==> config.mk <==
export PLATFORM = asap7
export DESIGN_NAME = lcd_cmd_sched
export DESIGN_NICKNAME = d
export VERILOG_FILES = /design/src/rtl/lcd_cmd_sched.sv
export SDC_FILE = /design/constraint.sdc
export NUM_CORES = 1
export LEC_CHECK = 0
export BUFFER_PORTS_ARGS = -buffer_cell BUFx2_ASAP7_75t_R
export CAP_MARGIN = 25
export CORE_MARGIN = 1.2
export CORE_UTILIZATION = 45
export CORNER = TC
export DETAILED_ROUTE_END_ITERATION = 10
export GPL_TIMING_DRIVEN = 0
export PLACE_DENSITY_LB_ADDON = 0.15
export SLEW_MARGIN = 40
export SYNTH_ARGS = -nofsm -noshare
export SYNTH_HDL_FRONTEND = slang
export SYNTH_SLANG_ARGS = --single-unit
==> constraint.sdc <==
# times in ps, capacitances in fF
create_clock -name clk -period 410 [get_ports clk]
set_input_delay 102.5 -clock clk [delete_from_list [all_inputs] [get_ports clk]]
set_output_delay 102.5 -clock clk [all_outputs]
set_load 10 [all_outputs]
==> src/rtl/lcd_cmd_sched.sv <==
// lcd_cmd_sched: queues host LCD command codes and issues them one at a time to a busy/done LCD controller.
// Define LCD_CMD_SCHED_TIMEOUT_EN to add a wait-state watchdog and the err_timeout output.
module lcd_cmd_sched #(
    parameter int DEPTH = 8
) (
    input  logic       clk,
    input  logic       reset,
    input  logic [3:0] host_cmd,
    input  logic       host_push,
    output logic       host_full,
    input  logic       busy,
    input  logic       done,
    output logic [3:0] cmd,
    output logic       cmd_valid,
    output logic [4:0] q_count,
    output logic [7:0] cmds_done,
    output logic       err_illegal,
    output logic       err_overflow,
`ifdef LCD_CMD_SCHED_TIMEOUT_EN
    output logic       err_timeout,
`endif
    output logic [1:0] fsm_state
);

    localparam int AW = (DEPTH > 1) ? $clog2(DEPTH) : 1;

    typedef enum logic [1:0] {
        IDLE      = 2'd0,
        ISSUE     = 2'd1,
        WAIT_BUSY = 2'd2,
        WAIT_DONE = 2'd3
    } state_t;

    state_t        state;
    state_t        state_next;
    logic [3:0]    mem [DEPTH];
    logic [AW-1:0] wr_ptr;
    logic [AW-1:0] rd_ptr;
    logic [4:0]    count;
    logic          legal;
    logic          push_ok;
    logic          pop;
    logic          finish;
    logic          timeout_hit;
    logic          unused_done;

    // done carries no extra meaning: completion is the falling busy in WAIT_DONE.
    assign unused_done = done;

    // Full is taken from the registered count, so a same-cycle pop never rescues a push.
    assign host_full = (count == 5'(DEPTH));
    assign q_count   = count;
    assign legal     = (host_cmd <= 4'hB);
    assign push_ok   = host_push && !host_full && legal;
    assign pop       = (state == IDLE) && (count != 5'd0) && !busy;
    assign finish    = (state == WAIT_DONE) && !busy;

    always_ff @(posedge clk) begin
        if (push_ok) begin
            mem[wr_ptr] <= host_cmd;
        end
    end

    always_ff @(posedge clk or negedge reset) begin
        if (!reset) begin
            wr_ptr       <= '0;
            rd_ptr       <= '0;
            count        <= '0;
            cmd          <= '0;
            cmds_done    <= '0;
            err_illegal  <= 1'b0;
            err_overflow <= 1'b0;
        end else begin
            if (push_ok) begin
                wr_ptr <= wr_ptr + AW'(1);
            end
            if (pop) begin
                rd_ptr <= rd_ptr + AW'(1);
                cmd    <= mem[rd_ptr];
            end
            case ({push_ok, pop})
                2'b10:   count <= count + 5'd1;
                2'b01:   count <= count - 5'd1;
                default: count <= count;
            endcase
            if (finish) begin
                cmds_done <= cmds_done + 8'd1;
            end
            if (host_push && !legal) begin
                err_illegal <= 1'b1;
            end
            if (host_push && host_full) begin
                err_overflow <= 1'b1;
            end
        end
    end

`ifdef LCD_CMD_SCHED_TIMEOUT_EN
    logic [7:0] wd;
    logic       in_wait;

    assign in_wait     = (state == WAIT_BUSY) || (state == WAIT_DONE);
    // wd is 0 on the first wait cycle, so 254 marks the 255th cycle spent waiting.
    assign timeout_hit = (wd >= 8'd254) &&
                         (((state == WAIT_BUSY) && !busy) || ((state == WAIT_DONE) && busy));

    always_ff @(posedge clk or negedge reset) begin
        if (!reset) begin
            wd          <= '0;
            err_timeout <= 1'b0;
        end else begin
            if (!in_wait) begin
                wd <= 8'd0;
            end else if (wd != 8'hFF) begin
                wd <= wd + 8'd1;
            end
            if (timeout_hit) begin
                err_timeout <= 1'b1;
            end
        end
    end
`else
    assign timeout_hit = 1'b0;
`endif

    always_ff @(posedge clk or negedge reset) begin
        if (!reset) begin
            state <= IDLE;
        end else begin
            state <= state_next;
        end
    end

    always_comb begin
        state_next = state;
        case (state)
            IDLE:      if (pop) state_next = ISSUE;
            ISSUE:     state_next = WAIT_BUSY;
            WAIT_BUSY: begin
                if (busy) begin
                    state_next = WAIT_DONE;
                end else if (timeout_hit) begin
                    state_next = IDLE;
                end
            end
            WAIT_DONE: begin
                if (!busy || timeout_hit) begin
                    state_next = IDLE;
                end
            end
            default:   state_next = IDLE;
        endcase
    end

    always_comb begin
        cmd_valid = (state == ISSUE);
        fsm_state = state;
    end

endmodule
Yosys cells after proc, flatten, opt, wreduce, memory -nomap -nowiden
Memories as Yosys holds them, arrays and structs flattened. A register that Yosys moved wholly into a read port is not among the register bits.
Cells that the tools add are included.
W data, S select, Z words.
{ "classes": {"n_addsub": 5, "magnitude_cmp": 1, "n_eq_ne": 9, "mux": 7, "reduce_logical": 15} }
{ "op_table": {"columns": ["op", "n"], "rows": [
  ["$pmux W5 S2", 1],
  ["$add A8 B1 Y8 const B", 1],
  ["$pmux W2 S4", 1],
  ["$logic_and A1 B1 Y1", 7],
  ["$add A3 B1 Y3 const B", 2],
  ["$eq A2 B2 Y1 const B", 3],
  ["$mux W2", 3],
  ["$ne A2 B2 Y1 const B", 3],
  ["$add A5 B1 Y5 const B", 1],
  ["$eq A5 B4 Y1 const B", 1],
  ["$reduce_bool A5 Y1", 1],
  ["$sub A5 B1 Y5 const B", 1],
  ["$eq A2 B1 Y1 const B", 2],
  ["$le A4 B4 Y1 const B", 1],
  ["$logic_not A1 Y1", 4],
  ["$reduce_and A3 Y1", 1],
  ["$logic_not A2 Y1", 1],
  ["$mux W1", 2],
  ["$reduce_bool A2 Y1", 1]
]} }
{ "word_totals": {"reg_bits": 23, "ram_bits": 32, "output_inout_bits": 23, "word_cells": 45, "n_memories": 1} }
{ "mem_list": {"columns": ["name", "depth", "width", "read_ports", "rd_clocked_by_memory_dff", "wr", "line", "source"], "rows": [
  ["mem", 8, 4, 1, 1, 1, "36", "logic [3:0] mem [DEPTH];"]
]} }

Logic depth before layout (Yosys ltp)
Gate-level depths: netlist (run 1).
{ "depth": {"ltp_word": 6, "depth_mapped": 11, "ltp_nobuf": 10} }

Worst setup path after synthesis (run 1)
Ideal clock, no wire load.
{ "synth_path": {"kind": "register to register", "start": "register count[3] (netlist: q_count[3])", "end": "register count[3] (netlist: q_count[3])", "setup_time_ps": 8.6, "t_arrival_ps": 399.4, "slack_ps": 2.0, "stages_incl_launch_ff": 12, "path_buffers": 1, "synth_period_minus_slack_ps": 408.0, "cell_sequence": "DFFASRHQNx1 > INVx1 > AOI221x1 > BUFx2 > NOR2x1 > FAx1 > INVx1 > FAx1 > INVx1 > AND3x1 > AO21x1 > XNOR2x2"} }
{ "synth_between": {"elab_chain_cells": 6, "elab_cells_between_ends": 13, "cone_classes": "add/sub: 2; eq/ne: 3; mux: 1; reduce/logical: 7"} }
{ "synth_rtl": {"columns": ["item", "line", "source"], "rows": [
  ["start, declared", "39", "logic [4:0] count;"],
  ["start signal, assigned", "82", "2'b10: count <= count + 5'd1;"],
  ["start signal, assigned", "83", "2'b01: count <= count - 5'd1;"],
  ["start signal, assigned", "84", "default: count <= count;"],
  ["$eq A5 B4 Y1", "51", "assign host_full = (count == 5'(DEPTH));"],
  ["$logic_not A1 Y1", "54", "assign push_ok = host_push && !host_full && legal;"],
  ["$logic_and A1 B1 Y1 (2 in series)", "54", null],
  ["$eq A2 B1 Y1 / $eq A2 B2 Y1 (equally long branches)", "81", "case ({push_ok, pop})"],
  ["$pmux W5 S2 / $reduce_bool A2 Y1 (equally long branches)", null, null]
]} }
Several ways; a longest one is shown, not always the timed one.
A chain may end at the register's enable or synchronous reset.

Worst setup path in the final report (run 1)
{ "layout_path": {"start": "register count[4] (netlist: q_count[4])", "end": "register count[3] (netlist: q_count[3])"} }
The elaborated chain is that of the path after synthesis.

==> reports/results.ini, run 1 <==
[floorplanning]
die_h_um=12.0
core_area_um2=87.2
io_pins=32
fp.dieW_um=12.0
num_rows=34
dieArea_um2=143
start_util_pct=47.2

[worst_setup_path]
cp.arrival_ps=423
crit_path_max_fanout=10
worstPathRequired_ps=455
end_kind=flip-flop
criticalPathCategory=flip-flop to flip-flop
cp-start-kind=flip-flop

[timing]
tns_ps=0
fin_crit_ps=379
final_hold_viol_count=0
relSlewSlack_pct=62.3
final-setup-viol-count=0
post-route-period-util_pct=92.3
slew_viol_final=0
clock_skew_ps=6.01
fmax_ghz=2.64
tightestPinTransition_ps=120
rsz0062_at_grt=no

[cells_and_area]
nNetsFinal=377
drive_gt1_share_pct=33.2
fillCellCount=514
fin_cells=439
syn_to_final_growth_pct=16.6
postLayoutCellArea_um2=48.0
diodes=0

[pwr]
pwr-share-seq_pct=38.6
p_total_w=0.000999
power.share.clock_pct=11.1
internal_power_w=0.000582
p_per_area_nw_per_um2=20800
p_leak_nw=33.7
switching_share_pct=41.8
comb_power_share_pct=50.3
power.net_switching_w=0.000418
peakVddDrop_v=0.00455

[clocking]
cts_root_buffer=BUFx2
cts_tree=done
htree_levels=3
clkTransAtPathRegs_ps=32
clock-sinks=59
clock_latency_ps=63
cts_max_path_buffers=2
numCtsBuffers=9

[yosys]
synth_area_um2=41.2
synth_area_leaders=DFFASRHQNx1 25%, DFFHQNx1 23%, NAND2x1 10%
yosysTopAreaCell=DFFASRHQNx1
ys.flop_type=DFFHQNx1
ys_async_sr_fraction_pct=45.8
synth_top_area_share_pct=24.8
yosysWarningCount=1
ys_seq_area_share_pct=47.5
yosysUniqueCellTypes=26
synth_area_per_cell_um2=0.138
netlist_instances=299
ys_ff_latch=59

[detailed_routing]
detail-route-antenna-nets=0
wirelength_um=672
num_vias=2593
avgRoutedWirePerCell_um=1.53
avgViaCountPerCell=5.91
drt_iter0_drc=74
drc=0
firstDrtPassIters=3

[grt]
grt_max_degree=28
gr-usage-all-layers_pct=6.01
grt_first_pass_wirelength_um=1130
grt_pass1_vias=2477
grt.overflow.total=0

[placement]
placed_cell_area_um2=46.4
hpwl_um=502
gp_congestion=0.536
io_buffer_count=28
dpl.cell_count=421

[hold_path]
hp-class=flip-flop to flip-flop

[flow_run]
drv_cap=0

[outcome]
status=finished clean

-- cells in the final DEF, fill, tap and decap left out, types with 2 or more instances in the layout --
cell          n
OAI21x1       8
BUFx3         6
INVx3         3
FAx1          2
AND3x1        3
AO33x2        4
AND4x1        6
TIEHIx1      27
DFFHQNx1     32
AO21x1       20
OR3x1        10
XNOR2x2      13
AND5x1        2
BUFx4f        3
NAND2x1      47
OR4x1         5
OR2x2         2
DFFASRHQNx1  27
INVx1        38
OA211x2       8
AND2x2       10
OA21x2       18
NOR2x1       18
BUFx2        53
-- metal layers --
layer,global-route usage [%],wire [um]
M6,0,0
M5,3.31,34
M7,0,0
M3,11.2,317
M4,1.74,34
M2,13.4,286
-- layout make-up --
type / instances / area, um2 / share of cell area [%]
multi-input combinational: 180 / 18.4 / 38.4
tap: 68 / 1.98 / 4.13
clock buffer: 13 / 1.21 / 2.52
timing repair buffer: 30 / 2.22 / 4.61
inverter: 39 / 1.72 / 3.58
tie: 27 / 1.18 / 2.46
sequential: 59 / 19.6 / 40.7
clock inverter: 3 / 0.219 / 0.455
buffer: 20 / 1.52 / 3.16
-- synthesized netlist by cell type (5+ instances only) --
cell type and number:
AND4x1 6, OR3x1 10, DFFASRHQNx1 27, OA21x2 18
NAND2x1 47, OAI21x1 8, INVx1 38, AND2x2 10
AO21x1 20, BUFx2 16, OA211x2 8, DFFHQNx1 32
OR4x1 5, NOR2x1 19, XNOR2x2 13
-- sequential cells by signal (all words and copies together), names as in the netlist --
signal        count
q_count           5
err_overflow      1
mem              32
err_illegal       1
cmd               4
rd_ptr            3
fsm_state         2
wr_ptr            3
cmds_done         8
-- power by group through the flow --
| stage | Clock, W | Sequential (W) | Combinational [W] |
|---|---|---|---|
| after global placement | 0 | 0.000393 | 0.000497 |
| after floorplan | 0 | 0.000386 | 0.000435 |
| after detailed placement | 0 | 0.000395 | 0.000500 |
| after global routing | 0.000118 | 0.000393 | 0.000526 |
| final | 0.000111 | 0.000386 | 0.000502 |
| after CTS | 0.000113 | 0.000387 | 0.000501 |
-- per-stage QoR --
stage | setup slack, ps | hold WS (ps) | utilization (%)
after floorplan | 1.96 | 51.1 | -
after global placement | -0.752 | 52.2 | 53.2
after detailed placement | -1.54 | 52.7 | 53.2
after CTS | 16.6 | 51.8 | 54.8
after global routing | 11.6 | 51.3 | 55.1
final | 31.4 | 51.4 | 55.1
-- worst paths after layout --
path / startpoint / endpoint / slack, ps / cells after the start
worst max-delay path: q_count[4] / q_count[3] / 31 / 11
worst min register to register: mem[5][3] / mem[5][3] / 51 / 1
max in group asynchronous: reset / rd_ptr[1] / 324 / 1
min in group asynchronous: reset / q_count[1] / 54 / 1
worst min-delay path: mem[5][3] / mem[5][3] / 51 / 1
worst max register to register: q_count[4] / q_count[3] / 31 / 11
-- cell families after synthesis --
group,count (synthesis),share of synthesized area (%)
and+or+nand+nor,104,22.6
AOI/OAI and AO/OA,60,15.5
buffers and inverters,59,7.85
DFF,59,47.5
xor gates and xnor gates,14,5.48
adders and majority gates,2,0.990
other,1,0.106
-- timing repair --
| action | 4_1_cts | 5_1_grt |
|---|---|---|
| endpoints found under the setup margin | 0 | 1 |
| setup buffers | 0 | 2 |
| resized for setup | 0 | 1 |
| hold buffers | 0 | 0 |
-- worst max-delay path: stages (launching register included) --
cell and delay (ps):
DFFASRHQNx1 76, AND4x1 33, AOI221x1 22, BUFx2 41, NOR2x2 24, FAx1 30, INVx1 21, FAx1 24
INVx1 18, AND3x1 19, AO21x1 22, XNOR2x2 28
No activity file was read; power rests on OpenSTA's default activity.
==> run 2: changes to the inputs <==
Settings changed: RECOVER_POWER from default to 100, SETUP_SLACK_MARGIN from default to 30.0.
==> reports/results.ini, run 2 (synthesis gave the netlist of run 1 again) <==
[worst_setup_path]
critPathTopFamily=buffers and inverters
reg2reg_setup_slack_ps=38  ; +7 ps
r2r-end=q_count[3]
crit_chain=BUFx2 -> INVx2 -> AOI221x1 -> BUFx2 -> NOR2x2 -> FAx1 -> INVx1 -> FAx1 -> INVx1 -> AND3x1 -> AO21x1 -> XNOR2x2
worstPathRequired_ps=461  ; +7 ps
cp-start-kind=flip-flop
path_buf_inv=5  ; +2
slowest_delay_ps=65  ; -11 ps
r2r_start=q_count[3]
crit_start=q_count[3]
cp.arrival_ps=423  ; about the same
setup.worst_path.end=q_count[3]
cp_num_cells=12  ; +1
end_kind=flip-flop
crit_path_max_fanout=10  ; unchanged
critPathSlowestCell=DFFASRHQNx1
criticalPathCategory=flip-flop to flip-flop
rr_worst_depth=12  ; +1

[detailed_routing]
firstDrtPassIters=4  ; +1
avgRoutedWirePerCell_um=1.57  ; +2.7%
m2_length_um=298  ; +4.2%
m4_length_um=36  ; +5.9%
wl_m3_um=329  ; +3.8%
avgViaCountPerCell=5.96  ; +0.85%
dr.max_layer_used=M5
drt_iter0_drc=90  ; +22%
num_vias=2633  ; +1.5%
wirelength_um=695  ; +3.4%
detail-route-antenna-nets=0  ; unchanged
drc=0  ; unchanged

[timing]
clock_skew_ps=6.75  ; +0.738 ps
tightestPinTransition_ps=124  ; +3.39 ps
post-route-period-util_pct=90.6  ; -1.7 points
final_hold_viol_count=0  ; unchanged
final-setup-viol-count=0  ; unchanged
tns_ps=0  ; unchanged
fin_crit_ps=372  ; -6.97 ps
slew_viol_final=0  ; unchanged
rsz0062_at_grt=no
fmax_ghz=2.69  ; +1.9%
relSlewSlack_pct=61.3  ; -1.1 points

[cells_and_area]
max_flop_register=mem
syn_to_final_growth_pct=16.6  ; unchanged
nNetsFinal=380  ; +0.80%
fin_cells=442  ; +0.68%
diodes=0  ; unchanged
fillCellCount=473  ; -8.0%
drive_gt1_share_pct=33.4  ; +0.27 points
layout_commonest_cell=BUFx2
final_cell_mix=63 x BUFx2, 47 x NAND2x1, 39 x INVx1
postLayoutCellArea_um2=48.0  ; unchanged
largest_register_ff_count=32  ; unchanged

[pwr]
p_per_area_nw_per_um2=20800  ; -0.17%
peakVddDrop_v=0.00468  ; +2.8%
p_leak_nw=33.5  ; -0.76%

[floorplanning]
start_util_pct=47.2  ; unchanged
dieArea_um2=143  ; unchanged
core_area_um2=87.2  ; unchanged
num_rows=34  ; unchanged
fp.dieW_um=12.0  ; unchanged
io_pins=32  ; unchanged
die_h_um=12.0  ; unchanged

[placement]
placed_cell_area_um2=46.4  ; about the same
gp_congestion=0.542  ; +1.0%
io_buffer_count=28  ; unchanged
dpl.cell_count=421  ; unchanged
hpwl_um=512  ; +2.1%

[clocking]
clock-sinks=59  ; unchanged
htree_levels=3  ; unchanged
cts_root_buffer=BUFx2
cts_tree=done
numCtsBuffers=9  ; unchanged
holdBufCountCts=0  ; unchanged
clkTransAtPathRegs_ps=34  ; +2 ps
clock_latency_ps=63  ; about the same
cts_max_path_buffers=2  ; unchanged

[flow_run]
drv_cap=0  ; unchanged

[grt]
grt_pass1_vias=2505  ; +1.1%
grt_max_degree=28  ; unchanged
grt_first_pass_wirelength_um=1160  ; +2.2%
gr-usage-all-layers_pct=6.09  ; +0.081 points
grt.overflow.total=0  ; unchanged

[hold_path]
hp-class=primary input to async pin

[outcome]
status=finished clean

==> run 2: changes by cell type in the layout (fill, tap and decap cells not counted) <==
cell    before  now
BUFx2       53   63
BUFx3        6    0
BUFx4f       3    0
INVx1       38   39
INVx5        0    1
==> run 2: worst min path at each step <==
stage                 endpoint      start  slack [ps]  depth (start not counted)
global route        q_count[1]      reset          51                          1
finish              q_count[0]      reset          50                          1
CTS                  mem[5][2]  mem[5][2]          52                          1
detailed placement   mem[5][3]  mem[5][3]          53                          1
global placement     mem[5][2]  mem[5][2]          52                          1
floorplan            mem[5][0]  mem[5][0]          51                          1
==> run 2: power breakdown <==
group / leakage (nW) / switching (W) / internal (W) / total (W)
Sequential: 12.3 / 0.0000691 / 0.000314 / 0.000383
Clock: 1.37 / 0.0000648 / 0.0000393 / 0.000104
Combinational: 19.8 / 0.000290 / 0.000221 / 0.000510
Total: 33.5 / 0.000424 / 0.000574 / 0.000998
==> run 2: area by class of cell <==
class / count / area [um2] / share of cell area [%]
inverter: 39 / 1.72 / 3.58
timing repair buffer: 33 / 2.41 / 5.01
sequential: 59 / 19.6 / 40.7
clock inverter: 5 / 0.365 / 0.759
tap: 68 / 1.98 / 4.13
multi-input combinational: 180 / 18.4 / 38.4
tie: 27 / 1.18 / 2.46
clock buffer: 11 / 0.933 / 1.94
buffer: 20 / 1.46 / 3.03
==> run 2: what timing repair did <==
item	4_1_cts	5_1_grt
setup buffers	4	1
endpoints found under the setup margin	1	2
resized for setup	1	2
==> run 2: through the flow <==
step / worst slack [ps] / hold WS, ps / utilization [%] / total power (W)
after floorplan: 31.1 / 51.1 / - / 0.000821
after global placement: 0.832 / 52.2 / 53.2 / 0.000892
after detailed placement: -2.87 / 52.7 / 53.2 / 0.000896
after CTS: 39.0 / 52.1 / 55.1 / 0.00100
after global routing: 21.9 / 50.8 / 55.1 / 0.00103
final: 38.3 / 50.0 / 55.1 / 0.000998
==> run 2: per-layer routing <==
| layer | up-vias | track usage [%] |
|---|---|---|
| M1 | 1072 | - |
| M2 | 1435 | 14.3 |
| M3 | 95 | 11.2 |
| M4 | 31 | 1.88 |
| M5 | 0 | 2.55 |
| M6 | 0 | 0 |
| M7 | - | 0 |
==> run 3: changes to the inputs <==
Settings changed: ABC_CLOCK_PERIOD_IN_PS from default to 410, CORE_UTILIZATION 45 to 55, MAX_ROUTING_LAYER from default to M5.
==> reports/results.ini, run 3 (synthesis gave the netlist of run 1 again) <==
[outcome]
status=finished clean

[timing]
clock_skew_ps=6.41  ; -0.338 ps
slew_viol_final=0  ; unchanged
final-setup-viol-count=0  ; unchanged
relSlewSlack_pct=61.1  ; -0.17 points
post-route-period-util_pct=91.0  ; +0.32 points
final_hold_viol_count=0  ; unchanged
fmax_ghz=2.68  ; -0.35%
fin_ws_ps=37.0  ; -1.30 ps
fin_crit_ps=373  ; +1.30 ps
tns_ps=0  ; unchanged
rsz0062_at_grt=no
tightestPinTransition_ps=124  ; +0.559 ps

[pwr]
p_per_area_nw_per_um2=20900  ; +0.68%
p_leak_nw=34.4  ; +2.8%
peakVddDrop_v=0.00410  ; -12%
p_total_w=0.00101  ; +1.7%

[floorplanning]
num_rows=31  ; -8.8%
start_util_pct=57.4  ; +10 points
core_area_um2=71.9  ; -18%
fp.dieW_um=11.1  ; -7.6%
io_pins=32  ; unchanged
dieArea_um2=122  ; -15%
die_h_um=11.1  ; -7.6%

[detailed_routing]
firstDrtPassIters=4  ; unchanged
drt_iter0_drc=83  ; -7.8%
wirelength_um=688  ; -1.0%
num_vias=2735  ; +3.9%
detail-route-antenna-nets=0  ; unchanged
drc=0  ; unchanged
avgViaCountPerCell=6.20  ; +4.1%
avgRoutedWirePerCell_um=1.56  ; -0.78%

[placement]
pre_cts_slack_ps=-4.77  ; -1.90 ps
gp_congestion=0.595  ; +9.7%
placed_cell_area_um2=46.2  ; -0.38%
io_buffer_count=28  ; unchanged
hpwl_um=503  ; -1.9%
dpl.cell_count=415  ; -1.4%

[worst_setup_path]
crit_path_max_fanout=8  ; -2
slowest_delay_ps=73  ; +8 ps
critPathSlowestCell=DFFASRHQNx1
crit_chain=AND5x1 -> OR3x1 -> BUFx2 -> NOR2x2 -> FAx1 -> INVx1 -> FAx1 -> INVx1 -> AND3x1 -> AO21x1 -> XNOR2x2
reg2reg_setup_slack_ps=37  ; about the same
worstPathRequired_ps=453  ; -8 ps
cp-start-kind=flip-flop
end_kind=flip-flop
cp.arrival_ps=416  ; -6 ps
criticalPathCategory=flip-flop to flip-flop

[cells_and_area]
final_cell_mix=65 x BUFx2, 47 x NAND2x1, 38 x INVx1
nNetsFinal=385  ; +1.3%
syn_to_final_growth_pct=17.7
layout_commonest_cell=BUFx2
largest_register_ff_count=32  ; unchanged
fin_cells=441  ; -0.23%
drive_gt1_share_pct=34.6  ; +1.1 points
postLayoutCellArea_um2=48.5  ; +0.97%
diodes=0  ; unchanged
max_flop_register=mem

[clocking]
clock_latency_ps=61  ; -2 ps
cts_root_buffer=BUFx2
clkTransAtPathRegs_ps=30  ; -4 ps
cts_tree=done
clock-sinks=59  ; unchanged
htree_levels=3  ; unchanged
numCtsBuffers=9  ; unchanged
holdBufCountCts=0  ; unchanged
cts_max_path_buffers=2  ; unchanged

[grt]
grt_max_degree=28  ; unchanged
gr-usage-all-layers_pct=9.23  ; +3.1 points
grt.overflow.total=0  ; unchanged
grt_first_pass_wirelength_um=1130  ; -2.2%
grt_pass1_vias=2543  ; +1.5%

[hold_path]
hp-class=flip-flop to flip-flop

[flow_run]
drv_cap=0  ; unchanged

run 3: changes by cell type in the layout (fill, tap and decap cells not counted), sizes merged:
cell | before | now
BUF | 64 | 71
INV | 44 | 42
run 3: final timing paths:
path / startpoint / endpoint / cells past startpoint
setup / recovery: q_count[4] / q_count[3] / 11
hold / removal: mem[5][2] / mem[5][2] / 1
setup reg to reg: q_count[4] / q_count[3] / 11
hold reg to reg: mem[5][2] / mem[5][2] / 1
max in group asynchronous: reset / rd_ptr[1] / 1
min in group asynchronous: reset / q_count[0] / 1
run 3: per-stage QoR:
step | hold WS [ps] | util, %
floorplan | 51.1 | -
global placement | 52.2 | 64.3
detailed placement | 52.6 | 64.3
CTS | 51.8 | 66.8
global route | 54.0 | 67.5
finish | 51.6 | 67.5
run 3: cell type report:
cell class              count  area (um2)
clock inverters             3       0.219
flip-flops and latches     59        19.6
tie cells                  27        1.18
clock buffers              13        1.31
plain buffers              20        1.46
well taps                  62        1.81
inverters                  39        1.72
multi-input cells         180        18.4
repair buffers             38        2.81
fillers                   403        23.4
run 3: repair_timing:
item | CTS | global route
pin swaps | 0 | 4
resized for setup | 1 | 2
setup buffers | 2 | 8
endpoints found under the setup margin | 2 | 2
run 3: power breakdown:
part | total (W) | internal (W) | switching (W)
logic | 0.000511 | 0.000222 | 0.000289
registers | 0.000386 | 0.000314 | 0.0000715
clock network | 0.000118 | 0.0000556 | 0.0000621
total | 0.00101 | 0.000592 | 0.000422
run 3: routing by layer:
metal | global-route usage, % | routed length, um | up-vias
M4 | 1.67 | 47 | 35
M7 | - | 0 | -
M6 | - | 0 | 0
M3 | 14.0 | 346 | 127
M5 | 2.91 | 25 | 0
M1 | - | - | 1083
M2 | 16.2 | 268 | 1490
run 3: critical path, delay by kind of cell (launching register included):
family	cells	cell delay, ps
flops	1	73
xor+xnor	1	29
simple gates	4	102
buf+inv	3	73
fa+ha+maj	2	56
compound gates	1	22
